### config.mk
export PLATFORM = asap7
export DESIGN_NAME = alu_exec_stage
export DESIGN_NICKNAME = d
export VERILOG_FILES = /design/src/rtl/alu_exec_stage.sv
export SDC_FILE = /design/constraint.sdc
export NUM_CORES = 1
export LEC_CHECK = 0
export ABC_AREA = 1
export BUFFER_PORTS_ARGS = -buffer_cell BUFx3_ASAP7_75t_R
export CAP_MARGIN = 15
export CORE_MARGIN = 1.5
export CORE_UTILIZATION = 55
export CORNER = BC
export CTS_BUF_LIST = BUFx2_ASAP7_75t_R BUFx4_ASAP7_75t_R BUFx8_ASAP7_75t_R
export DETAILED_ROUTE_END_ITERATION = 6
export PLACE_DENSITY = 0.82
export SYNTH_ARGS = -nofsm -noshare
export SYNTH_HDL_FRONTEND = slang
export SYNTH_SLANG_ARGS = --single-unit
### constraint.sdc
# times in ps, capacitances in fF
create_clock -name clk -period 917 [get_ports clk]
set_input_delay 183.4 -clock clk [delete_from_list [all_inputs] [get_ports clk]]
set_output_delay 183.4 -clock clk [all_outputs]
set_load 3 [all_outputs]
### src/rtl/alu_exec_stage.sv
// Two-stage elastic execute ALU: operand register (S1) feeding a result register (S2),
// with valid/ready on both sides, synchronous flush and a saturating retired-op counter.
module alu_exec_stage #(
  parameter int unsigned DATA_W = 32,
  parameter int unsigned TAG_W  = 5,
  parameter int unsigned CNT_W  = 16
) (
  input  logic              clk,
  input  logic              rst_n,
  input  logic              flush,
  input  logic              in_valid,
  output logic              in_ready,
  input  logic [3:0]        in_func,
  input  logic [DATA_W-1:0] in_a,
  input  logic [DATA_W-1:0] in_b,
  input  logic [TAG_W-1:0]  in_tag,
  output logic              out_valid,
  input  logic              out_ready,
  output logic [DATA_W-1:0] out_result,
  output logic              out_zero,
  output logic              out_ovf,
  output logic              out_illegal,
  output logic [TAG_W-1:0]  out_tag,
  output logic [CNT_W-1:0]  op_count
);

  localparam int unsigned MSB = DATA_W - 1;

  localparam logic [3:0] FN_AND  = 4'b0000;
  localparam logic [3:0] FN_OR   = 4'b0001;
  localparam logic [3:0] FN_XOR  = 4'b0010;
  localparam logic [3:0] FN_XNOR = 4'b0011;
  localparam logic [3:0] FN_ADD  = 4'b0100;
  localparam logic [3:0] FN_SUB  = 4'b1100;
  localparam logic [3:0] FN_SLT  = 4'b1101;

  logic              s1_valid;
  logic [3:0]        s1_func;
  logic [DATA_W-1:0] s1_a;
  logic [DATA_W-1:0] s1_b;
  logic [TAG_W-1:0]  s1_tag;

  logic              s2_load;
  logic              accept;
  logic              out_hs;

  logic [DATA_W-1:0] sum_c;
  logic [DATA_W-1:0] diff_c;
  logic [DATA_W-1:0] res_c;
  logic              lt_c;
  logic              ovf_c;
  logic              ill_c;

  // S1 advances into S2 when S2 is empty or draining this cycle
  assign s2_load  = s1_valid && (!out_valid || out_ready);
  assign in_ready = !flush && (!s1_valid || s2_load);
  assign accept   = in_valid && in_ready;
  assign out_hs   = out_valid && out_ready;

  // ALU on the S1 operands; unknown codes fall to the illegal default
  always_comb begin
    sum_c  = s1_a + s1_b;
    diff_c = s1_a - s1_b;
    lt_c   = $signed(s1_a) < $signed(s1_b);
    res_c  = '0;
    ovf_c  = 1'b0;
    ill_c  = 1'b0;
    case (s1_func)
      FN_AND:  res_c = s1_a & s1_b;
      FN_OR:   res_c = s1_a | s1_b;
      FN_XOR:  res_c = s1_a ^ s1_b;
      FN_XNOR: res_c = ~(s1_a ^ s1_b);
      FN_ADD: begin
        res_c = sum_c;
        ovf_c = (s1_a[MSB] == s1_b[MSB]) && (sum_c[MSB] != s1_a[MSB]);
      end
      FN_SUB: begin
        res_c = diff_c;
        ovf_c = (s1_a[MSB] != s1_b[MSB]) && (diff_c[MSB] != s1_a[MSB]);
      end
      FN_SLT:  res_c = DATA_W'(lt_c);
      default: ill_c = 1'b1;
    endcase
  end

  // S1 operand register
  always_ff @(posedge clk or negedge rst_n) begin
    if (!rst_n) begin
      s1_valid <= 1'b0;
      s1_func  <= 4'b0000;
      s1_a     <= '0;
      s1_b     <= '0;
      s1_tag   <= '0;
    end else if (flush) begin
      s1_valid <= 1'b0;
    end else if (accept) begin
      s1_valid <= 1'b1;
      s1_func  <= in_func;
      s1_a     <= in_a;
      s1_b     <= in_b;
      s1_tag   <= in_tag;
    end else if (s2_load) begin
      s1_valid <= 1'b0;
    end
  end

  // S2 result register; payload holds while stalled
  always_ff @(posedge clk or negedge rst_n) begin
    if (!rst_n) begin
      out_valid   <= 1'b0;
      out_result  <= '0;
      out_zero    <= 1'b0;
      out_ovf     <= 1'b0;
      out_illegal <= 1'b0;
      out_tag     <= '0;
    end else if (flush) begin
      out_valid <= 1'b0;
    end else if (s2_load) begin
      out_valid   <= 1'b1;
      out_result  <= res_c;
      out_zero    <= (res_c == '0);
      out_ovf     <= ovf_c;
      out_illegal <= ill_c;
      out_tag     <= s1_tag;
    end else if (out_ready) begin
      out_valid <= 1'b0;
    end
  end

  // Retired legal-op counter; a handshake in a flush cycle still counts
  always_ff @(posedge clk or negedge rst_n) begin
    if (!rst_n) begin
      op_count <= '0;
    end else if (out_hs && !out_illegal && (op_count != {CNT_W{1'b1}})) begin
      op_count <= op_count + CNT_W'(1);
    end
  end

endmodule
==> results of run 1 <==
==> metal layers <==
layer	wire [um]	up-vias	share of wire, %	global-route usage (%)
M6	0	0	0	0
M3	2044	902	48	22.12
M4	530	108	12	2.782
M7	0	-	0	0
M1	-	5458	-	-
M2	1549	7674	36	27.08
M5	125	4	2.9	2.818
==> through the flow <==
step                      hold WS [ps]  cell area (um2)  utilization (%)
after detailed placement         38.97            204.4            60.27
after global routing             40.39            208.9            61.61
after floorplan                  37.16            194.4                -
after CTS                        39.28            208.7            61.54
final                            38.93            208.9            61.61
after global placement           37.96            204.4            60.27
==> sequential cells by signal, summed over array words and instances (netlist names) <==
name	count
op_count	16
out_illegal	1
out_ovf	1
out_result	32
out_tag	5
out_valid	1
out_zero	1
s1_a	32
s1_b	32
s1_func	4
s1_tag	5
s1_valid	1
==> path summary, 6_finish.rpt <==
path	startpoint	end	slack, ps	cells past startpoint
min	op_count[5]	op_count[5]	39	1
min reg2reg	op_count[5]	op_count[5]	39	1
max in group asynchronous	rst_n	op_count[15]	679	2
min in group asynchronous	rst_n	s1_b[21]	130	1
max reg2reg	s1_func[2]	out_zero	487	13
max	out_ready	in_ready	479	5
==> final cells by class <==
type | count | area, um2 | share of cell area [%]
clock buffer | 20 | 3.324 | 1.591
clock inverter | 12 | 0.9623 | 0.4606
inverter | 242 | 11.08 | 5.304
multi-input combinational | 1169 | 121.7 | 58.27
sequential | 131 | 49.66 | 23.77
tap | 136 | 3.966 | 1.898
tie | 131 | 5.730 | 2.743
timing repair buffer | 139 | 12.45 | 5.960
==> synthesized netlist by cell type, types with 15 or more instances <==
cell | number | share of area [%]
NOR2x1 | 271 | 13
AOI22x1 | 16 | 1.2
DFFASRHQNx1 | 131 | 26
OAI21x1 | 142 | 8.8
NAND2x1 | 195 | 9.0
OA21x2 | 38 | 2.1
AO21x1 | 153 | 7.1
AOI21x1 | 123 | 7.6
AND2x2 | 56 | 2.6
BUFx2 | 47 | 1.8
XOR2x2 | 35 | 3.0
XNOR2x2 | 16 | 1.4
BUFx3 | 23 | 1.1
INVx1 | 220 | 5.1
NAND3x1 | 15 | 1.3
==> kinds of logic after synthesis <==
| kind of cell | synth area share [%] |
|---|---|
| buffers and inverters | 9.158 |
| XOR/XNOR | 4.428 |
| adder cells (fa/ha/maj) | 0.6723 |
| AO/OA/AOI/OAI | 29.57 |
| other | 0.02318 |
| flip-flops | 26.32 |
| AND/OR/NAND/NOR | 29.82 |
==> power breakdown <==
part           switching, uW  total [uW]  internal [uW]  leakage, uW
combinational            435         702            267       0.0957
sequential              50.4         280            229       0.0148
clock                   90.8         191           99.7      0.00354
total                    576        1170            597        0.114
==> worst max-delay path: cells and delay by family <==
kind                   cells  cell delay [ps]
and+or+nand+nor            3               43
buffers and inverters      2               27
==> qor.csv, run 1 <==
stage;metric;value;unit
run_status;status;complete, no violations;
logic_synthesis;FFs w/ async S/R, synth;100.0;%
routing;DR vias;14146;
sta;Peak Freq;2.285;GHz
die;Core Area;339.1;um2
routing;1st-iter DRT viols;265;
routing;routed wire length;4250;um
clock_network;clk buf depth;2;
power;Overall Power;1173;uW
placement;Port Buffers;135;
die;Die H;21.52;um
sta;TNS Setup;0;ps
placement;HPWL Detailed;3473;um
worst_hold_path;Tightest Hold Check Type;flop to flop;
die;initial core utilization;55.64;%
clock_network;cts repair resizes;0;
placement;dpl cells;1947;
logic_synthesis;commonest register cell after synthesis;DFFASRHQNx1;
routing;DR DRC count;0;
placement;pre-CTS setup slack;449.0;ps
logic_synthesis;sequential cell area fraction in the yosys report;26.32;%
routing;vias per cell;7.144;
clock_network;clock-pin slew on the worst setup and hold paths;13;ps
sta;Worst Tran Pin Value;226.2;ps
grt;total global routing overflow;0;
clock_network;cts hold-fix bufs;0;
logic_synthesis;Avg Inst Size Synth;0.1165;um2
setup_path;Required @ worst endpoint;734;ps
setup_path;crit path max fanout;3;
die;die width;21.52;um
layout;Inserted Diodes;0;
layout;Total Nets Final;1912;
clock_network;H-Tree Depth;4;
layout;Non-Filler Instances;1980;
sta;worst clock skew;4.390;ps
grt;Overall Global Routing Usage;11.22;%
power;VDD IR max;0.001728;V
flow_run;max cap viols;0;
placement;routability congestion estimate from global placement;0.6484;
logic_synthesis;Ys Warns;1;
die;row count;68;
layout;commonest non-fill, non-tap cells in the layout;NOR2x1, INVx1, NAND2x1;
power;Power Density;5613;mW/mm2
sta;final setup margin;479.3;ps
layout;commonest non-fill, non-tap cell in the layout;NOR2x1;
clock_network;CTS tree;done;
clock_network;CTS Buf Count;17;
clock_network;clock root cell;BUFx4;
sta;fin crit share;47.73;%
routing;Routed wire per std cell;2.146;um
layout;layout cell share with drive strength beyond 1;20.77;%
logic_synthesis;mapped cell area;188.7;um2
layout;Fill cells;1891;
logic_synthesis;Synth cell types;42;
sta;RSZ-0062 raised after global routing;no;
clock_network;setup bufs post-CTS;0;
sta;# setup viols final;0;
die;DIE AREA;463.2;um2
die;Top-Level Pins;136;
routing;post-route ant nets;0;
setup_path;Critical Path Max Stage Delay;19;ps
grt;vias in the first global route;12832;
power;total leakage power;0.1141;uW
setup_path;CP Launch Type;primary input;
routing;drt pass-1 iters;4;
sta;minimum clock period;437.7;ps
logic_synthesis;Mapped Cells;1619;
sta;Max Slew Vio Count;0;
setup_path;crit end category;output pin;
setup_path;Crit path arrival time;254;ps
setup_path;CP cell instances;BUFx3 > OR2x2 > NOR2x1 > NOR2x1 > BUFx3;
grt;largest net degree at the start of global routing;83;
logic_synthesis;FF+latch count, synth;131;
sta;final hold viol count;0;
setup_path;WS Path Type;primary input to output pin;
clock_network;Worst-Skew Late Latency;62;ps
clock_network;CTS sink cnt;131;
sta;Slew headroom;29.31;%
grt;global-route wire length before repair;6605;um
layout;Area Growth Syn to Fin;10.73;%
setup_path;slowest cell on the critical path;OR2x2;
(Power assumes the default switching activity.)
==> run 2: changes to the inputs <==
- clock period: 917 -> 440 ps (I/O delays scaled with it)
==> run 2 against run 1 <==
Critical endpoint is now out_zero. Clock power up 110%. Largest cell class unchanged. Combinational power up 110%. Sequential power up 110%. Register-to-register slack worse by 440 ps. Cell count up 0.81%.
==> qor.csv, run 2 (synthesis gave the netlist of run 1 again) <==
stage;metric;value;unit;change
run_status;status;complete, no violations;;
flow_run;max cap viols;0;;unchanged
grt;global-route wire length before repair;6735;um;+2.0%
setup_path;Crit path arrival time;454;ps;+199 ps
die;die width;21.52;um;unchanged
die;initial core utilization;55.64;%;unchanged
sta;Worst Tran Pin Value;261.5;ps;+35.29 ps
layout;biggest regs;out_result x32, s1_a x32, s1_b x32;;
setup_path;WS Path Type;flop to flop;;
power;total leakage power;0.1154;uW;+1.1%
die;Top-Level Pins;136;;unchanged
clock_network;CTS tree;done;;
clock_network;setup bufs post-CTS;0;;unchanged
routing;routed wire length;4329;um;+1.9%
routing;drt pass-1 iters;4;;unchanged
layout;Area Growth Syn to Fin;11.58;%;
clock_network;CTS Buf Count;17;;unchanged
placement;Port Buffers;135;;unchanged
routing;post-route ant nets;0;;unchanged
grt;total global routing overflow;0;;unchanged
clock_network;H-Tree Depth;4;;unchanged
routing;M2 Wirelength;1560;um;+0.71%
layout;layout cell share with drive strength beyond 1;21.45;%;+0.68 points
sta;TNS Setup;0;ps;unchanged
layout;commonest non-fill, non-tap cell in the layout;NOR2x1;;
power;VDD IR max;0.003475;V;+100%
clock_network;Worst-Skew Late Latency;61;ps;about the same
sta;Peak Freq;2.510;GHz;
die;DIE AREA;463.2;um2;unchanged
worst_hold_path;Tightest Hold Check Type;primary input to flop;;
clock_network;clk buf depth;2;;unchanged
placement;HPWL Detailed;3610;um;+3.9%
sta;minimum clock period;398.3;ps;
clock_network;cts repair resizes;0;;unchanged
grt;largest net degree at the start of global routing;72;;-13%
die;Die H;21.52;um;unchanged
die;row count;68;;unchanged
die;Core Area;339.1;um2;unchanged
clock_network;CTS sink cnt;131;;unchanged
placement;routability congestion estimate from global placement;0.6593;;+1.7%
setup_path;CP Launch Type;flop;;
placement;DP Area;206.0;um2;+0.78%
layout;commonest non-fill, non-tap cells in the layout;NOR2x1, INVx1, NAND2x1;;
sta;worst clock skew;4.324;ps;-0.06660 ps
routing;DR DRC count;0;;unchanged
sta;Max Slew Vio Count;0;;unchanged
grt;vias in the first global route;12872;;+0.31%
sta;fin crit share;90.53;%;
routing;DR WL M4;553;um;+4.3%
clock_network;clock-pin slew on the worst setup and hold paths;14;ps;about the same
power;Power Density;11630;mW/mm2;+110%
setup_path;crit path max fanout;7;;+4
routing;vias per cell;7.073;;-1.0%
clock_network;cts hold-fix bufs;0;;unchanged
layout;Finished Cell Area;210.5;um2;+0.76%
setup_path;Required @ worst endpoint;495;ps;-238 ps
routing;Routed wire per std cell;2.169;um;+1.0%
sta;RSZ-0062 raised after global routing;no;;
sta;Slew headroom;18.28;%;-11 points
routing;1st-iter DRT viols;288;;+8.7%
layout;Inserted Diodes;0;;unchanged
routing;DR vias;14118;;-0.20%
layout;Fill cells;1904;;+0.69%
sta;# setup viols final;0;;unchanged
layout;Total Nets Final;1928;;+0.84%
routing;M3 Routed Length;2094;um;+2.4%
sta;final hold viol count;0;;unchanged
grt;Overall Global Routing Usage;11.48;%;+0.26 points
setup_path;crit end category;flop;;
clock_network;clock root cell;BUFx4;;
## run 2: worst max-delay path: stages, from the launching register on
cell         delay [ps]
DFFASRHQNx1          64
INVx1                23
AOI22x1              17
AOI21x1              21
NAND2x1              20
NAND2x1              17
NAND2x1              16
AO21x1               17
NAND2x1              12
AO21x1               27
FAx1                 20
AND4x1               26
AOI211x1              9
NAND2x1              17
NOR3x1               15
NAND3x1              13
NOR2x1               11
NAND3x1              16
NOR2x1               10
NAND2x1              11
OAI21x1               7
## run 2: final cells by class
type | count | area, um2 | area share (%)
Multi-Input combinational cell | 1169 | 121.7 | 57.83
Inverter | 242 | 11.08 | 5.264
Clock buffer | 18 | 3.076 | 1.461
Timing Repair Buffer | 155 | 13.79 | 6.552
Tie cell | 131 | 5.730 | 2.722
Clock inverter | 14 | 1.458 | 0.6926
Tap cell | 136 | 3.966 | 1.884
Sequential cell | 131 | 49.66 | 23.59
## run 2: report_power, final
part | switching [uW] | leakage (uW) | total (uW) | internal [uW]
Sequential | 105 | 0.0148 | 583 | 478
Combinational | 909 | 0.0970 | 1470 | 557
Clock | 198 | 0.00361 | 399 | 201
Total | 1210 | 0.115 | 2450 | 1240
## run 2: final timing paths
path / from / endpoint / slack, ps / cells past startpoint
worst max-delay path: s1_a[1] / out_zero / 42 / 20
worst min-delay path: flush / out_valid / 33 / 2
worst max register to register: s1_a[1] / out_zero / 42 / 20
worst min register to register: op_count[5] / op_count[5] / 39 / 1
max in group asynchronous: rst_n / s1_a[31] / 262 / 2
min in group asynchronous: rst_n / s1_b[23] / 42 / 1
## run 2: layer usage
metal	GRT usage (%)	vias to the layer above	part of all wire [%]
M3	22.93	883	48
M2	27.08	7639	36
M1	-	5490	-
M5	2.574	2	2.7
M4	3.429	104	13
M6	0	0	0.023
M7	0	-	0
## run 2: through the flow
step	utilization, %	setup slack (ps)	hold WS (ps)	instances	total power (uW)
2_1_floorplan	-	66.88	37.16	1749	1818
3_3_place_gp	60.75	54.57	37.99	1964	2032
3_5_place_dp	60.75	48.57	38.69	1964	2048
4_1_cts	62.08	46.58	27.85	1996	2449
5_1_grt	62.08	32.58	28.52	1996	2533
6_report	62.08	41.65	32.85	1996	2449
==> run 3: changes to the inputs <==
- CORE_UTILIZATION: 55 -> 62
- PLACE_DENSITY: 0.82 -> 0.9
==> run 3 against run 2 <==
Global-route usage is 0.88 points higher. Register-to-register slack got worse by 4 ps. Combinational power hardly changed. Die area fell by 9.8%. Clock power hardly changed. Design area is essentially flat. Non-clock buffer count is 1 lower. Sequential share of layout area about the same. Worst hold slack got worse by 0.58 ps. Worst setup slack worse by 3.8 ps. Wire length is 2.6% lower. Clock skew rose by 0.55 ps. Largest cell class unchanged.
==> qor.csv, run 3 (synthesis gave the netlist of run 1 again) <==
stage;metric;value;unit;change
run_status;status;complete, no violations;;
routing;post-route ant nets;0;;unchanged
sta;worst clock skew;4.870;ps;+0.5460 ps
sta;fin crit share;91.39;%;+0.86 points
setup_path;most frequent cell on the critical path;NAND2x1;;
clock_network;clk buf depth;2;;unchanged
clock_network;cts repair resizes;0;;unchanged
setup_path;Crit path arrival time;457;ps;+4 ps
setup_path;critical register-to-register path startpoint;s1_a[1];;
clock_network;cts hold-fix bufs;0;;unchanged
setup_path;crit end category;flop;;
sta;minimum clock period;402.1;ps;+3.787 ps
clock_network;Worst-Skew Late Latency;61;ps;about the same
die;Top-Level Pins;136;;unchanged
placement;dpl cells;1955;;-0.46%
grt;vias in the first global route;12942;;+0.54%
clock_network;CTS tree;done;;
setup_path;CP cell instances;NOR2x1 > OAI21x1 > AOI21x1 > NAND2x1 > NAND2x1 > NAND2x1 > AO21x1 > NAND2x1 > AO21x1 > FAx1 > AND4x1 > AOI211x1 > NAND2x1 > NOR3x1 > NAND3x1 > NOR2x1 > NAND3x1 > NOR2x1 > NAND2x1 > OAI21x1;;
die;DIE AREA;418.0;um2;-9.8%
worst_hold_path;hold_sp;flush;;
placement;routability congestion estimate from global placement;0.6910;;+4.8%
flow_run;max cap viols;0;;unchanged
clock_network;setup bufs post-CTS;0;;unchanged
power;Power Density;11620;mW/mm2;-0.11%
layout;Total Nets Final;1927;;-0.052%
grt;global-route wire length before repair;6565;um;-2.5%
layout;commonest non-fill, non-tap cells in the layout;NOR2x1, INVx1, NAND2x1;;
setup_path;crit path max fanout;7;;unchanged
layout;Non-Filler Instances;1987;;-0.45%
clock_network;clock root cell;BUFx4;;
layout;Area Growth Syn to Fin;11.62;%;about the same
routing;routed wire length;4215;um;-2.6%
setup_path;r2r worst-path depth;20;;unchanged
sta;RSZ-0062 raised after global routing;no;;
worst_hold_path;Tightest Hold Check Type;primary input to flop;;
sta;Worst Tran Pin Value;225.0;ps;-36.55 ps
worst_hold_path;Hold Path Cell Cnt;2;;unchanged
setup_path;reg2reg end;out_zero;;
routing;vias per cell;7.184;;+1.6%
routing;Routed wire per std cell;2.121;um;-2.2%
sta;Slew headroom;29.70;%;+11 points
grt;total global routing overflow;0;;unchanged
power;total leakage power;0.1156;uW;+0.18%
sta;# setup viols final;0;;unchanged
sta;Max Slew Vio Count;0;;unchanged
die;Core Area;300.5;um2;-11%
layout;commonest non-fill, non-tap cell in the layout;NOR2x1;;
setup_path;CP Launch Type;flop;;
setup_path;Crit. Startpoint;s1_a[1];;
power;VDD IR max;0.003371;V;-3.0%
placement;Port Buffers;135;;unchanged
placement;HPWL Detailed;3522;um;-2.4%
setup_path;Critical Path Max Stage Delay;64;ps;about the same
die;initial core utilization;62.79;%;+7.1 points
routing;drt pass-1 iters;4;;unchanged
clock_network;H-Tree Depth;4;;unchanged
layout;layout cell share with drive strength beyond 1;21.41;%;-0.042 points
clock_network;CTS sink cnt;131;;unchanged
setup_path;slowest cell on the critical path;DFFASRHQNx1;;
routing;1st-iter DRT viols;250;;-13%
sta;TNS Setup;0;ps;unchanged
sta;Peak Freq;2.487;GHz;-0.94%
routing;DR vias;14274;;+1.1%
worst_hold_path;hold worst-path end;out_valid;;
grt;Overall Global Routing Usage;12.36;%;+0.88 points
setup_path;R2R Setup Slk;38;ps;-4 ps
sta;final hold viol count;0;;unchanged
routing;DR DRC count;0;;unchanged
setup_path;Required @ worst endpoint;495;ps;about the same
layout;Inserted Diodes;0;;unchanged
clock_network;clock-pin slew on the worst setup and hold paths;13;ps;about the same
die;row count;64;;-5.9%
die;die width;20.44;um;-5.0%
layout;biggest regs;out_result x32, s1_a x32, s1_b x32;;
clock_network;CTS Buf Count;17;;unchanged
grt;largest net degree at the start of global routing;73;;+1.4%
setup_path;WS Path Type;flop to flop;;
die;Die H;20.44;um;-5.0%
run 3: area by class of cell:
type | count | area (um2)
multi-input cells | 1169 | 121.7
fillers | 1607 | 89.87
flip-flops and latches | 131 | 49.66
repair buffers | 154 | 13.88
inverters | 242 | 11.08
tie cells | 131 | 5.730
well taps | 128 | 3.732
clock buffers | 19 | 3.149
clock inverters | 13 | 1.618
run 3: routing by layer:
metal	track usage [%]	vias to the layer above	wire length, um
M6	0	0	0
M1	-	5487	-
M2	28.48	7601	1447
M4	3.415	122	573
M3	24.95	1062	2047
M7	0	-	0
M5	3.415	2	146
run 3: worst max-delay path by stage:
stage / to / slack, ps / cells past startpoint
2_1_floorplan: out_zero / 67 / 21
3_3_place_gp: out_zero / 56 / 20
3_5_place_dp: out_zero / 47 / 20
4_1_cts: out_zero / 44 / 20
5_1_grt: out_zero / 26 / 20
6_report: out_zero / 38 / 20
run 3: worst max-delay path, delay by kind of cell, from the launching register on:
family	cells	cell delay, ps
AOI/OAI and AO/OA	6	95
DFF	1	64
adders and majority gates	1	20
and+or+nand+nor	13	211
run 3: per-stage QoR:
stage	utilization, %	cell area [um2]	worst slack, ps	hold WS [ps]	total power [uW]
finish	70.09	210.6	37.87	32.26	2447
global route	70.09	210.6	26.28	27.23	2527
CTS	70.09	210.6	44.04	27.68	2441
detailed placement	68.50	205.8	46.85	38.94	2043
global placement	68.40	205.5	55.82	38.17	2023
floorplan	-	194.4	66.88	37.16	1818
run 3: where the power goes:
| group | internal, uW | leakage, uW | total (uW) | switching [uW] |
|---|---|---|---|---|
| Sequential | 477 | 0.0148 | 582 | 105 |
| Clock | 203 | 0.00363 | 398 | 195 |
| Combinational | 557 | 0.0971 | 1470 | 909 |
| Total | 1240 | 0.116 | 2450 | 1210 |
